`src/rtl/fetch_queue.sv`:
```
// Show-ahead circular fetch queue carrying instruction, PC and branch-prediction metadata to decode.
// Define FETCH_QUEUE_STATS_EN to compile in the full-stall and flush statistics counters.
module fetch_queue #(
    parameter int DEPTH = 4,
    parameter int BHR_W = 6
) (
    input  logic                       clk,
    input  logic                       reset_n,
    input  logic                       in_valid,
    input  logic [31:0]                in_instr,
    input  logic [31:0]                in_pc,
    input  logic [31:0]                in_btb_address,
    input  logic                       in_taken,
    input  logic [BHR_W-1:0]           in_bhr,
    output logic                       in_ready,
    output logic                       out_valid,
    output logic [31:0]                out_instr,
    output logic [31:0]                out_pc,
    output logic [31:0]                out_btb_address,
    output logic                       out_taken,
    output logic [BHR_W-1:0]           out_bhr,
    input  logic                       out_ready,
    input  logic                       flush,
    output logic [$clog2(DEPTH):0]     count,
    output logic [31:0]                full_stall_count,
    output logic [31:0]                flush_count,
    input  logic                       full_stall_reset,
    input  logic                       flush_reset
);

    localparam int AW = $clog2(DEPTH);
    localparam int CW = AW + 1;
    localparam int EW = 97 + BHR_W;

    logic [AW-1:0] head;
    logic [AW-1:0] tail;
    logic [CW-1:0] occ;
    logic [EW-1:0] mem [DEPTH];
    logic          push;
    logic          pop;

    assign count     = occ;
    assign in_ready  = (occ < CW'(DEPTH));
    assign out_valid = (occ != '0) & ~flush;
    assign push      = in_valid & in_ready;
    assign pop       = out_valid & out_ready;

    assign {out_instr, out_pc, out_btb_address, out_taken, out_bhr} = mem[head];

    always_ff @(posedge clk) begin
        if (!reset_n) begin
            head <= '0;
            tail <= '0;
            occ  <= '0;
        end else if (flush) begin
            head <= '0;
            tail <= '0;
            occ  <= '0;
        end else begin
            if (push) tail <= tail + AW'(1);
            if (pop)  head <= head + AW'(1);
            case ({push, pop})
                2'b10:   occ <= occ + CW'(1);
                2'b01:   occ <= occ - CW'(1);
                default: occ <= occ;
            endcase
        end
    end

    // Storage is never reset; a write is suppressed whenever the pointers are being cleared.
    always_ff @(posedge clk) begin
        if (push && reset_n && !flush)
            mem[tail] <= {in_instr, in_pc, in_btb_address, in_taken, in_bhr};
    end

`ifdef FETCH_QUEUE_STATS_EN
    logic [31:0] stall_cnt;
    logic [31:0] flush_cnt;

    function automatic logic [31:0] sat_inc(input logic [31:0] v);
        return (v == 32'hFFFF_FFFF) ? v : v + 32'd1;
    endfunction

    always_ff @(posedge clk) begin
        if (!reset_n) begin
            stall_cnt <= '0;
            flush_cnt <= '0;
        end else begin
            if (full_stall_reset)
                stall_cnt <= '0;
            else if (in_valid && !in_ready && !flush)
                stall_cnt <= sat_inc(stall_cnt);
            if (flush_reset)
                flush_cnt <= '0;
            else if (flush)
                flush_cnt <= sat_inc(flush_cnt);
        end
    end

    assign full_stall_count = stall_cnt;
    assign flush_count      = flush_cnt;
`else
    logic unused_stats_resets;
    assign unused_stats_resets = full_stall_reset ^ flush_reset;
    assign full_stall_count    = '0;
    assign flush_count         = '0;
`endif

endmodule

```
`config.mk`:
```
export PLATFORM = ihp-sg13g2
export DESIGN_NAME = fetch_queue
export DESIGN_NICKNAME = d
export VERILOG_FILES = /design/src/rtl/fetch_queue.sv
export SDC_FILE = /design/constraint.sdc
export NUM_CORES = 1
export LEC_CHECK = 0
export BUFFER_PORTS_ARGS = -buffer_cell sg13g2_buf_2
export CORE_UTILIZATION = 49
export DETAILED_ROUTE_END_ITERATION = 16
export PLACE_DENSITY = 0.75
export SLEW_MARGIN = 5
export SYNTH_ARGS = -nofsm -noshare
export SYNTH_HDL_FRONTEND = slang
export SYNTH_SLANG_ARGS = --single-unit
```
`constraint.sdc`:
```
create_clock -name clk -period 1.1 [get_ports clk]
set_input_delay 0.22 -clock clk [delete_from_list [all_inputs] [get_ports clk]]
set_output_delay 0.22 -clock clk [all_outputs]
set_load 0.03 [all_outputs]
```
==> results.py, run 1 <==
metrics = {
    "worst_hold_path": {
        "min_path_type": "in2reg",
        "holdPathStages": 2,
        "hp_start": "in_bhr[1]",
        "hold_path_end": "mem[2][1]",
    },
    "sta": {
        "setup_viol": 132,
        "final_min_period_over_clock_period_pct": 132,
        "worst_slack_ns": -0.355,
        "layout_min_cycle_time_ns": 1.46,
        "grt_setup_unrepaired": "yes",
        "worst_pin_slew_ns": 0.197,
        "slew-limit-headroom_pct": 92.1,
        "fanout_violations": 0,
        "max_freq_ghz": 0.687,
        "clock_skew_ns": 0.0113,
        "timing_hold_violations_final": 0,
        "maxSlewViolCount": 0,
    },
    "route": {
        "route.detailed.vias_per_inst": 5.42,
        "average_wire_length_per_cell_after_detail_routing_um": 31.2,
        "routed_wirelength_um": 60600,
        "detailedRoute.firstIterationViolations": 417,
        "drc_errors": 0,
        "vias": 10526,
        "detailedRoute.firstPassIterationCount": 5,
        "number_of_antenna_violating_nets_in_the_routed_design": 0,
    },
    "cts": {
        "cts_inserted_buffers": 62,
        "cts.reportedPaths.clkPinSlew_ns": 0.03,
        "clk_latency_ns": 0.35,
        "cts_root_buf": "sg13g2_buf_8",
        "tritoncts_clock_tree": "done",
        "cts-htree-levels": 3,
        "cts.path.max_buffers": 3,
        "cts_num_sinks": 421,
    },
    "placement": {
        "port_buffers": 215,
        "globalplace.congestion": 0.529,
        "place.detailed.instances": 1825,
        "dpl.hpwl_um": 45400,
        "pre_cts_ws_ns": -0.350,
    },
    "power": {
        "power.density_nw_per_um2": 880,
        "power_leakage_nw": 1890,
        "total_power_w": 0.0411,
        "ir_worst_vdd_v": 0.0143,
    },
    "setup_path": {
        "crit_end_category": "output pin",
        "reg2reg_depth": 6,
        "critical_path.reg2reg.startpoint": "count[2]",
        "timing.critical_path.slowest_cell_delay_ns": 0.26,
        "worstPathCellList": "buf_16 -> buf_16 -> buf_8 -> mux4_1 -> buf_4",
        "critPathMostFrequentCell": "sg13g2_buf_16",
        "cpMaxStageDelayCell": "sg13g2_dfrbpq_2",
        "timing.critical_path.from_type": "flop",
        "timing.critical_path.max_delay_family": "buffers and inverters",
        "cp_arrival_ns": 1.24,
        "worst-endpoint-required_ns": 0.88,
        "cp_max_fanout": 8,
        "r2r_setup_slack_ns": -0.03,
        "path_buf_inv": 4,
        "timing.setup.critical_path_class": "reg2out",
        "endpoint_of_the_worst_slack_reg_to_reg_timing_path": "mem[0][10]",
    },
    "floorplan": {
        "tapcell.inserted": 0,
        "placementRows": 69,
        "die_width_um": 301,
        "area_of_the_die_sq_um": 90400,
        "boundaryPins": 282,
        "fp.dieH_um": 301,
        "placeableCoreArea_sq_um": 69100,
        "initial_core_util_pct": 50.0,
    },
    "layout": {
        "nets": 2051,
        "finish.cell_count_without_fillers": 1943,
        "syn_to_final_growth_pct": 35.0,
        "antenna-diode-count": 0,
        "area_used_by_sequential_logic_in_the_layout_sq_um": 20600,
        "n_fill_cell": 2784,
        "post_route_cells_drive_above_1_share_pct": 26.9,
        "multi_input_comb_area_sq_um": 12000,
    },
    "yosys": {
        "synth_cell_types": 29,
        "yosysTopAreaCell": "sg13g2_dfrbpq_1",
        "ys_seq_elements": 421,
        "postSynthCellCount": 1124,
        "ys_dominant_reg_cell": "sg13g2_dfrbpq_1",
        "synth.yosys.seq_area_share_pct": 59.7,
        "synthesis.area_per_instance_sq_um": 30.7,
        "synth.top_cells.by_count": "sg13g2_dfrbpq_1 (421), sg13g2_mux2_1 (339), sg13g2_mux4_1 (103)",
        "synth_area_leaders": "sg13g2_dfrbpq_1 (60%), sg13g2_mux2_1 (18%), sg13g2_mux4_1 (11%)",
        "synthMostInstantiatedCell": "sg13g2_dfrbpq_1",
        "area_of_the_mapped_netlist_sq_um": 34600,
        "synth.yosys.warnings": 1,
        "synth_top_cell_area_share_pct": 59.7,
    },
    "flow_run": {
        "timing.max_cap.violations": 0,
    },
    "global_route": {
        "grt_pass1_wl_um": 90100,
        "grt_usage_pct": 8.52,
        "antenna_found_initial": 0,
        "globalRouteOverflowTotal": 0,
        "grt_max_degree": 9,
        "via_count_of_the_first_global_routing_pass": 12047,
    },
    "status": {
        "outcome": "complete, but fails checks",
        "failed_checks": "setup timing",
    },
}
-- how the worst max path moves through the flow --
stage            start                   to  slack (ns)  depth (start not counted)
6_report          flop         out_instr[2]       -0.36                          5
5_1_grt           flop           out_pc[19]       -0.51                          5
4_1_cts           flop           out_pc[19]       -0.46                          5
3_5_place_dp   reset_n           mem[1][85]       -0.35                          8
3_3_place_gp   reset_n           mem[1][58]       -0.33                          8
2_1_floorplan     flop  out_btb_address[10]       -0.03                          4
-- layout make-up --
class,instances,area share (%)
clock buffer,66,5.95
inverter,4,0.0583
multi-input combinational,558,25.7
sequential,421,44.2
tie,485,7.54
timing repair buffer,409,16.5
-- worst reg2reg max path: cells and delay by family, from the launching register on --
family / cells / stage delay (ns)
buffers and inverters: 4 / 0.45
DFF: 1 / 0.21
and+or+nand+nor: 1 / 0.17
muxes: 1 / 0.17
-- per-stage QoR --
step | cell area [sq um] | util (%) | TNS, ns | hold slack, ns
floorplan | 38100 | - | -3.59 | 0.293
finish | 46700 | 67.5 | -31.82 | 0.0822
detailed placement | 41100 | 59.5 | -93.67 | 0.308
CTS | 45300 | 65.6 | -43.45 | 0.0419
global placement | 41100 | 59.5 | -90.32 | 0.307
global route | 46700 | 67.5 | -56.94 | 0.0253
-- cells by family (layout without fill, tap and decap cells) --
family,Yosys count,count (layout),synth area share (%)
flip-flops,421,421,59.7
other,2,485,0.0420
multiplexers,515,515,33.4
AND/OR/NAND/NOR,31,31,0.824
buffers and inverters,143,479,5.68
AO/OA/AOI/OAI,6,6,0.163
XOR/XNOR,6,6,0.252
-- cell usage in the layout (no fill, tap or decap), types with 6 or more instances in the layout --
master / n
sg13g2_buf_1: 40
sg13g2_dfrbpq_1: 415
sg13g2_mux4_1: 103
sg13g2_mux2_2: 73
sg13g2_nor2_1: 9
sg13g2_dfrbpq_2: 6
sg13g2_buf_8: 67
sg13g2_mux2_1: 339
sg13g2_buf_4: 84
sg13g2_buf_2: 151
sg13g2_buf_16: 133
sg13g2_tielo: 64
sg13g2_tiehi: 421
-- flip-flops by register name, summed over array words and instances, names as in the netlist, named ones only --
register,cells
tail,2
count,3
mem,412
head,2
-- metal layers --
metal,wire (um),GRT usage [%]
Metal4,303,0
Metal3,26600,14.1
Metal2,33700,20.5
Metal5,5,0
-- where the power goes --
part | internal [W] | total (W) | switching [W]
Clock | 0.00801 | 0.0124 | 0.00435
Sequential | 0.0233 | 0.0240 | 0.000687
Combinational | 0.00261 | 0.00473 | 0.00212
-- what timing repair did --
action                                  4_1_cts  5_1_grt
endpoints found under the setup margin      364      445
hold buffers                                  0        0
gates resized for setup                     149       81
setup buffers                                24       35
pin swaps                                     6        4
Note: power is estimated with default switching activity, not from simulation.
==> inputs of run 2 (changes only) <==
--- a/config.mk
+++ b/config.mk
@@ -8,7 +8,7 @@
 export BUFFER_PORTS_ARGS = -buffer_cell sg13g2_buf_2
 export CORE_UTILIZATION = 49
 export DETAILED_ROUTE_END_ITERATION = 16
-export PLACE_DENSITY = 0.75
+export PLACE_DENSITY = 0.85
 export SLEW_MARGIN = 5
 export SYNTH_ARGS = -nofsm -noshare
 export SYNTH_HDL_FRONTEND = slang
==> run 2 against run 1 <==
Against the previous run:
- the run still ends with setup timing unresolved
- sequential share of layout area decreased by 0.085 points
- clock skew decreased by 0.0012 ns
- via count increased by 3.9%
- power increased by 0.63%
- die area unchanged
- fmax increased by 2.5%
- highest routed layer is now Metal4
==> results.py, run 2 (synthesis results as in run 1) <==
metrics = {
    "setup_path": {
        "crit_end_category": "output pin",
        "reg2reg_depth": 6,
        "cp_max_fanout": 6,
        "cp_arrival_ns": 1.20,
        "timing.setup.critical_path_class": "reg2out",
        "timing.critical_path.from_type": "flop",
        "worst-endpoint-required_ns": 0.88,
    },
    "placement": {
        "globalplace.congestion": 0.536,
        "dpl.hpwl_um": 47300,
        "pre_cts_ws_ns": -0.252,
        "port_buffers": 215,
    },
    "floorplan": {
        "area_of_the_die_sq_um": 90400,
        "die_width_um": 301,
        "boundaryPins": 282,
        "tapcell.inserted": 0,
        "fp.dieH_um": 301,
        "placementRows": 69,
        "initial_core_util_pct": 50.0,
        "placeableCoreArea_sq_um": 69100,
    },
    "cts": {
        "cts_num_sinks": 421,
        "cts.path.max_buffers": 3,
        "cts.reportedPaths.clkPinSlew_ns": 0.03,
        "cts-htree-levels": 3,
        "clk_latency_ns": 0.35,
        "cts.hold.buffers_added": 0,
        "tritoncts_clock_tree": "done",
        "cts_inserted_buffers": 62,
        "cts_root_buf": "sg13g2_buf_8",
    },
    "status": {
        "failed_checks": "setup timing",
        "outcome": "complete, but fails checks",
    },
    "sta": {
        "grt_setup_unrepaired": "yes",
        "maxSlewViolCount": 0,
        "worst_pin_slew_ns": 0.219,
        "max_freq_ghz": 0.704,
        "slew-limit-headroom_pct": 91.3,
        "worst_slack_ns": -0.320,
        "final_min_period_over_clock_period_pct": 129,
        "layout_min_cycle_time_ns": 1.42,
        "fin_worst_hold_slack_ns": 0.0907,
        "fanout_violations": 0,
        "timing_hold_violations_final": 0,
        "clock_skew_ns": 0.0101,
        "setup_viol": 440,
    },
    "layout": {
        "top_register": "mem",
        "layout.cells.most_common": "sg13g2_tiehi",
        "nets": 2051,
        "syn_to_final_growth_pct": 35.2,
        "largest_register_ff_count": 412,
        "most-common-layout-cells": "sg13g2_tiehi (421), sg13g2_dfrbpq_1 (416), sg13g2_mux2_1 (339)",
        "antenna-diode-count": 0,
        "post_route_cells_drive_above_1_share_pct": 26.8,
        "post-route-util_pct": 67.6,
    },
    "power": {
        "total_power_w": 0.0413,
        "power.density_nw_per_um2": 884,
        "ir_worst_vdd_v": 0.0158,
        "power_leakage_nw": 1910,
    },
    "route": {
        "route.detailed.vias_per_inst": 5.63,
        "detailedRoute.firstIterationViolations": 390,
        "average_wire_length_per_cell_after_detail_routing_um": 33.8,
        "routed_wirelength_um": 65600,
        "number_of_antenna_violating_nets_in_the_routed_design": 0,
        "detailedRoute.firstPassIterationCount": 4,
        "vias": 10935,
        "drc_errors": 0,
    },
    "worst_hold_path": {
        "holdPathStages": 2,
        "min_path_type": "in2reg",
    },
    "global_route": {
        "grt_max_degree": 9,
        "via_count_of_the_first_global_routing_pass": 12184,
        "grt_pass1_wl_um": 94900,
        "globalRouteOverflowTotal": 0,
        "antenna_found_initial": 0,
        "grt_usage_pct": 9.00,
    },
    "flow_run": {
        "timing.max_cap.violations": 0,
    },
}
## run 2: cell types whose count changed in the layout (fill, tap and decap cells not counted), moves of 2 or more
| cell | before | now |
|---|---|---|
| sg13g2_buf_1 | 40 | 42 |
| sg13g2_buf_16 | 133 | 128 |
| sg13g2_buf_2 | 151 | 126 |
| sg13g2_buf_4 | 84 | 100 |
| sg13g2_buf_8 | 67 | 79 |
## run 2: final timing paths
kind / from / slack [ns] / to
max: flop / -0.32 / out_bhr[5]
min: in_btb_address[18] / 0.09 / mem[3][25]
min reg2reg: mem[2][30] / 0.31 / mem[2][30]
max reg2reg: tail[0] / -0.09 / mem[1][40]
## run 2: worst max-delay path, stage by stage, from the launching register on
cell,delay (ns)
sg13g2_dfrbpq_2,0.19
sg13g2_buf_4,0.11
sg13g2_buf_16,0.08
sg13g2_buf_1,0.09
sg13g2_mux4_1,0.26
sg13g2_buf_4,0.11
## run 2: final cells by class
type / instances / area, sq um
tie cells: 485 / 3520
clock buffers: 66 / 2780
flip-flops and latches: 421 / 20600
repair buffers: 409 / 7790
fillers: 2658 / 22400
inverters: 4 / 34.5
multi-input cells: 558 / 12000
## run 2: metrics by stage
step                      TNS [ns]  cell area (sq um)  instances
final                       -38.66              46700       1943
after global routing        -69.88              46700       1943
after CTS                   -35.31              44700       1905
after detailed placement    -81.65              40900       1830
after global placement      -78.54              40900       1830
after floorplan              -3.59              38100       1607
## run 2: layer usage
layer | track usage [%] | wire (um) | vias up
Metal1 | - | - | 5711
Metal4 | 0.0565 | 896 | 0
Metal3 | 14.4 | 27700 | 118
Metal5 | 0 | 0 | -
Metal2 | 22.3 | 37100 | 5106
## run 2: where the power goes
group | switching [W] | internal [W] | total, W
Clock | 0.00437 | 0.00801 | 0.0124
Combinational | 0.00221 | 0.00270 | 0.00491
Sequential | 0.000744 | 0.0233 | 0.0240
Total | 0.00732 | 0.0340 | 0.0413
## run 2: timing repair
item / 4_1_cts / 5_1_grt
setup buffers: 9 / 39
gates resized for setup: 147 / 120
endpoints found under the setup margin: 264 / 392
cloned: 0 / 0
pin swaps: 2 / 5
==> inputs of run 3 (changes only) <==
==> constraint.sdc (replaced) <==
create_clock -name clk -period 1.2 [get_ports clk]
set_input_delay 0.24 -clock clk [delete_from_list [all_inputs] [get_ports clk]]
set_output_delay 0.24 -clock clk [all_outputs]
set_load 0.03 [all_outputs]
==> run 3 against run 2 <==
Against the previous run:
- the flow still finishes with violations (setup timing)
- cell count is 1.3% lower
- clock-buffer cell count stayed put
- via count is 0.88% lower
- combinational power is 10% lower
- sequential power is 8.3% lower
- critical path depth stayed put
- power is 8.5% lower
- global-route usage is 0.061 points lower
- hold slack better by 0.011 ns
==> results.py, run 3 (synthesis results as in run 1) <==
metrics = {
    "layout": {
        "post-route-util_pct": 65.6,
        "n_fill_cell": 2764,
        "layout.cells.most_common": "sg13g2_tiehi",
        "antenna-diode-count": 0,
        "largest_register_ff_count": 412,
        "syn_to_final_growth_pct": 31.1,
        "nets": 2025,
        "top_register": "mem",
        "post_route_cells_drive_above_1_share_pct": 26.5,
        "most-common-layout-cells": "sg13g2_tiehi (421), sg13g2_dfrbpq_1 (415), sg13g2_mux2_1 (339)",
    },
    "power": {
        "power.combinational.fraction_pct": 11.7,
        "power.density_nw_per_um2": 834,
        "power.switching_fraction_pct": 17.7,
        "netSwitchingPower_w": 0.00669,
        "power_leakage_nw": 1950,
        "ir_worst_vdd_v": 0.0192,
        "power_frac_seq_pct": 58.2,
        "p_int_w": 0.0311,
        "part_of_the_total_power_dissipated_in_the_clock_network_pct": 30.1,
        "total_power_w": 0.0378,
    },
    "setup_path": {
        "worst-endpoint-required_ns": 0.96,
        "cpMaxStageDelayCell": "sg13g2_mux4_1",
        "cp_arrival_ns": 1.26,
        "timing.critical_path.from_type": "flop",
        "cp_max_fanout": 8,
        "crit_end_category": "output pin",
        "timing.setup.critical_path_class": "reg2out",
        "critPathMostFrequentCell": "sg13g2_buf_16",
        "r2r_setup_slack_ns": 0.04,
        "timing.critical_path.slowest_cell_delay_ns": 0.28,
        "worstPathCellList": "buf_16 -> buf_16 -> buf_16 -> mux4_1 -> buf_8",
        "path_buf_inv": 4,
        "timing.critical_path.max_delay_family": "buffers and inverters",
    },
    "cts": {
        "tritoncts_clock_tree": "done",
        "cts_inserted_buffers": 62,
        "cts.path.max_buffers": 3,
        "clk_latency_ns": 0.35,
        "cts.reportedPaths.clkPinSlew_ns": 0.03,
        "cts-htree-levels": 3,
        "cts_num_sinks": 421,
        "cts_root_buf": "sg13g2_buf_8",
    },
    "route": {
        "vias": 10839,
        "average_wire_length_per_cell_after_detail_routing_um": 33.3,
        "top_layer": "Metal4",
        "route.detailed.vias_per_inst": 5.65,
        "metal4_length_um": 576,
        "detailedRoute.firstPassIterationCount": 4,
        "wl_metal3_um": 26300,
        "number_of_antenna_violating_nets_in_the_routed_design": 0,
        "detailedRoute.firstIterationViolations": 473,
        "drc_errors": 0,
        "routed_wirelength_um": 63800,
        "route.layer.metal2.wl_um": 37000,
    },
    "sta": {
        "fin_worst_hold_slack_ns": 0.102,
        "max_freq_ghz": 0.668,
        "layout_min_cycle_time_ns": 1.50,
        "worst_pin_slew_ns": 0.256,
        "timing_hold_violations_final": 0,
        "final_min_period_over_clock_period_pct": 125,
        "fanout_violations": 0,
        "slew-limit-headroom_pct": 89.8,
        "clock_skew_ns": 0.00726,
        "maxSlewViolCount": 0,
        "worst_slack_ns": -0.297,
        "setup_viol": 103,
        "tns_ns": -21.82,
        "grt_setup_unrepaired": "yes",
    },
    "floorplan": {
        "placeableCoreArea_sq_um": 69100,
        "area_of_the_die_sq_um": 90400,
        "fp.dieH_um": 301,
        "placementRows": 69,
        "boundaryPins": 282,
        "tapcell.inserted": 0,
        "die_width_um": 301,
        "initial_core_util_pct": 50.0,
    },
    "global_route": {
        "globalRouteOverflowTotal": 0,
        "antenna_found_initial": 1,
        "grt_max_degree": 9,
        "via_count_of_the_first_global_routing_pass": 12199,
        "grt_pass1_wl_um": 94200,
        "grt_usage_pct": 8.93,
    },
    "flow_run": {
        "timing.max_cap.violations": 0,
    },
    "status": {
        "outcome": "complete, but fails checks",
        "failed_checks": "setup timing",
    },
    "placement": {
        "dpl.hpwl_um": 47200,
        "port_buffers": 215,
        "globalplace.congestion": 0.528,
    },
    "worst_hold_path": {
        "min_path_type": "in2reg",
    },
}
-- run 3: changes by cell type in the layout (fill, tap and decap cells not counted), moves of 6 or more --
cell / previous run / this run
sg13g2_buf_2: 126 / 141
sg13g2_buf_16: 128 / 92
sg13g2_buf_8: 79 / 85
sg13g2_buf_1: 42 / 30
-- run 3: worst reg2reg max path, delay by kind of cell (launching register included) --
| kind | cells | stage delay [ns] |
|---|---|---|
| and+or+nand+nor | 2 | 0.16 |
| buffers and inverters | 6 | 0.50 |
| DFF | 1 | 0.20 |
| muxes | 1 | 0.18 |
-- run 3: timing repair --
item	4_1_cts	5_1_grt
pin swaps	3	6
gates resized for setup	148	44
setup endpoints to repair	152	345
setup buffers	8	15
hold buffers	0	0
-- run 3: final timing paths --
path         cells past startpoint         startpoint             endpoint
max                              5               flop  out_btb_address[24]
min                              2  in_btb_address[4]           mem[1][11]
max reg2reg                      9           count[2]           mem[3][41]
min reg2reg                      1         mem[0][23]           mem[0][23]
-- run 3: power by group through the flow --
stage	logic (W)	registers, W	clock network [W]
CTS	0.00434	0.0220	0.0114
global placement	0.00382	0.0220	0
floorplan	0.00279	0.0219	0
global route	0.00472	0.0221	0.0119
finish	0.00442	0.0220	0.0114
detailed placement	0.00390	0.0221	0
-- run 3: per-stage QoR --
step | instances | setup WS (ns) | area [sq um]
after floorplan | 1607 | -0.00662 | 38100
after global placement | 1829 | -0.224 | 40700
after detailed placement | 1829 | -0.213 | 40700
after CTS | 1903 | -0.321 | 44700
after global routing | 1917 | -0.392 | 45300
final | 1917 | -0.297 | 45300
-- run 3: layer usage --
layer   global-route usage (%)  vias to the layer above
Metal3                    13.6                      103
Metal5                       0                        -
Metal4                       0                        0
Metal2                    23.0                     5078
Metal1                       -                     5658
-- run 3: layout make-up --
class                   count  area [sq um]  area share, %
flip-flops and latches    421         20600           45.5
clock buffers              66          2780           6.13
inverters                   4          27.2         0.0601
repair buffers            383          6360           14.0
multi-input cells         558         12000           26.5
tie cells                 485          3520           7.77
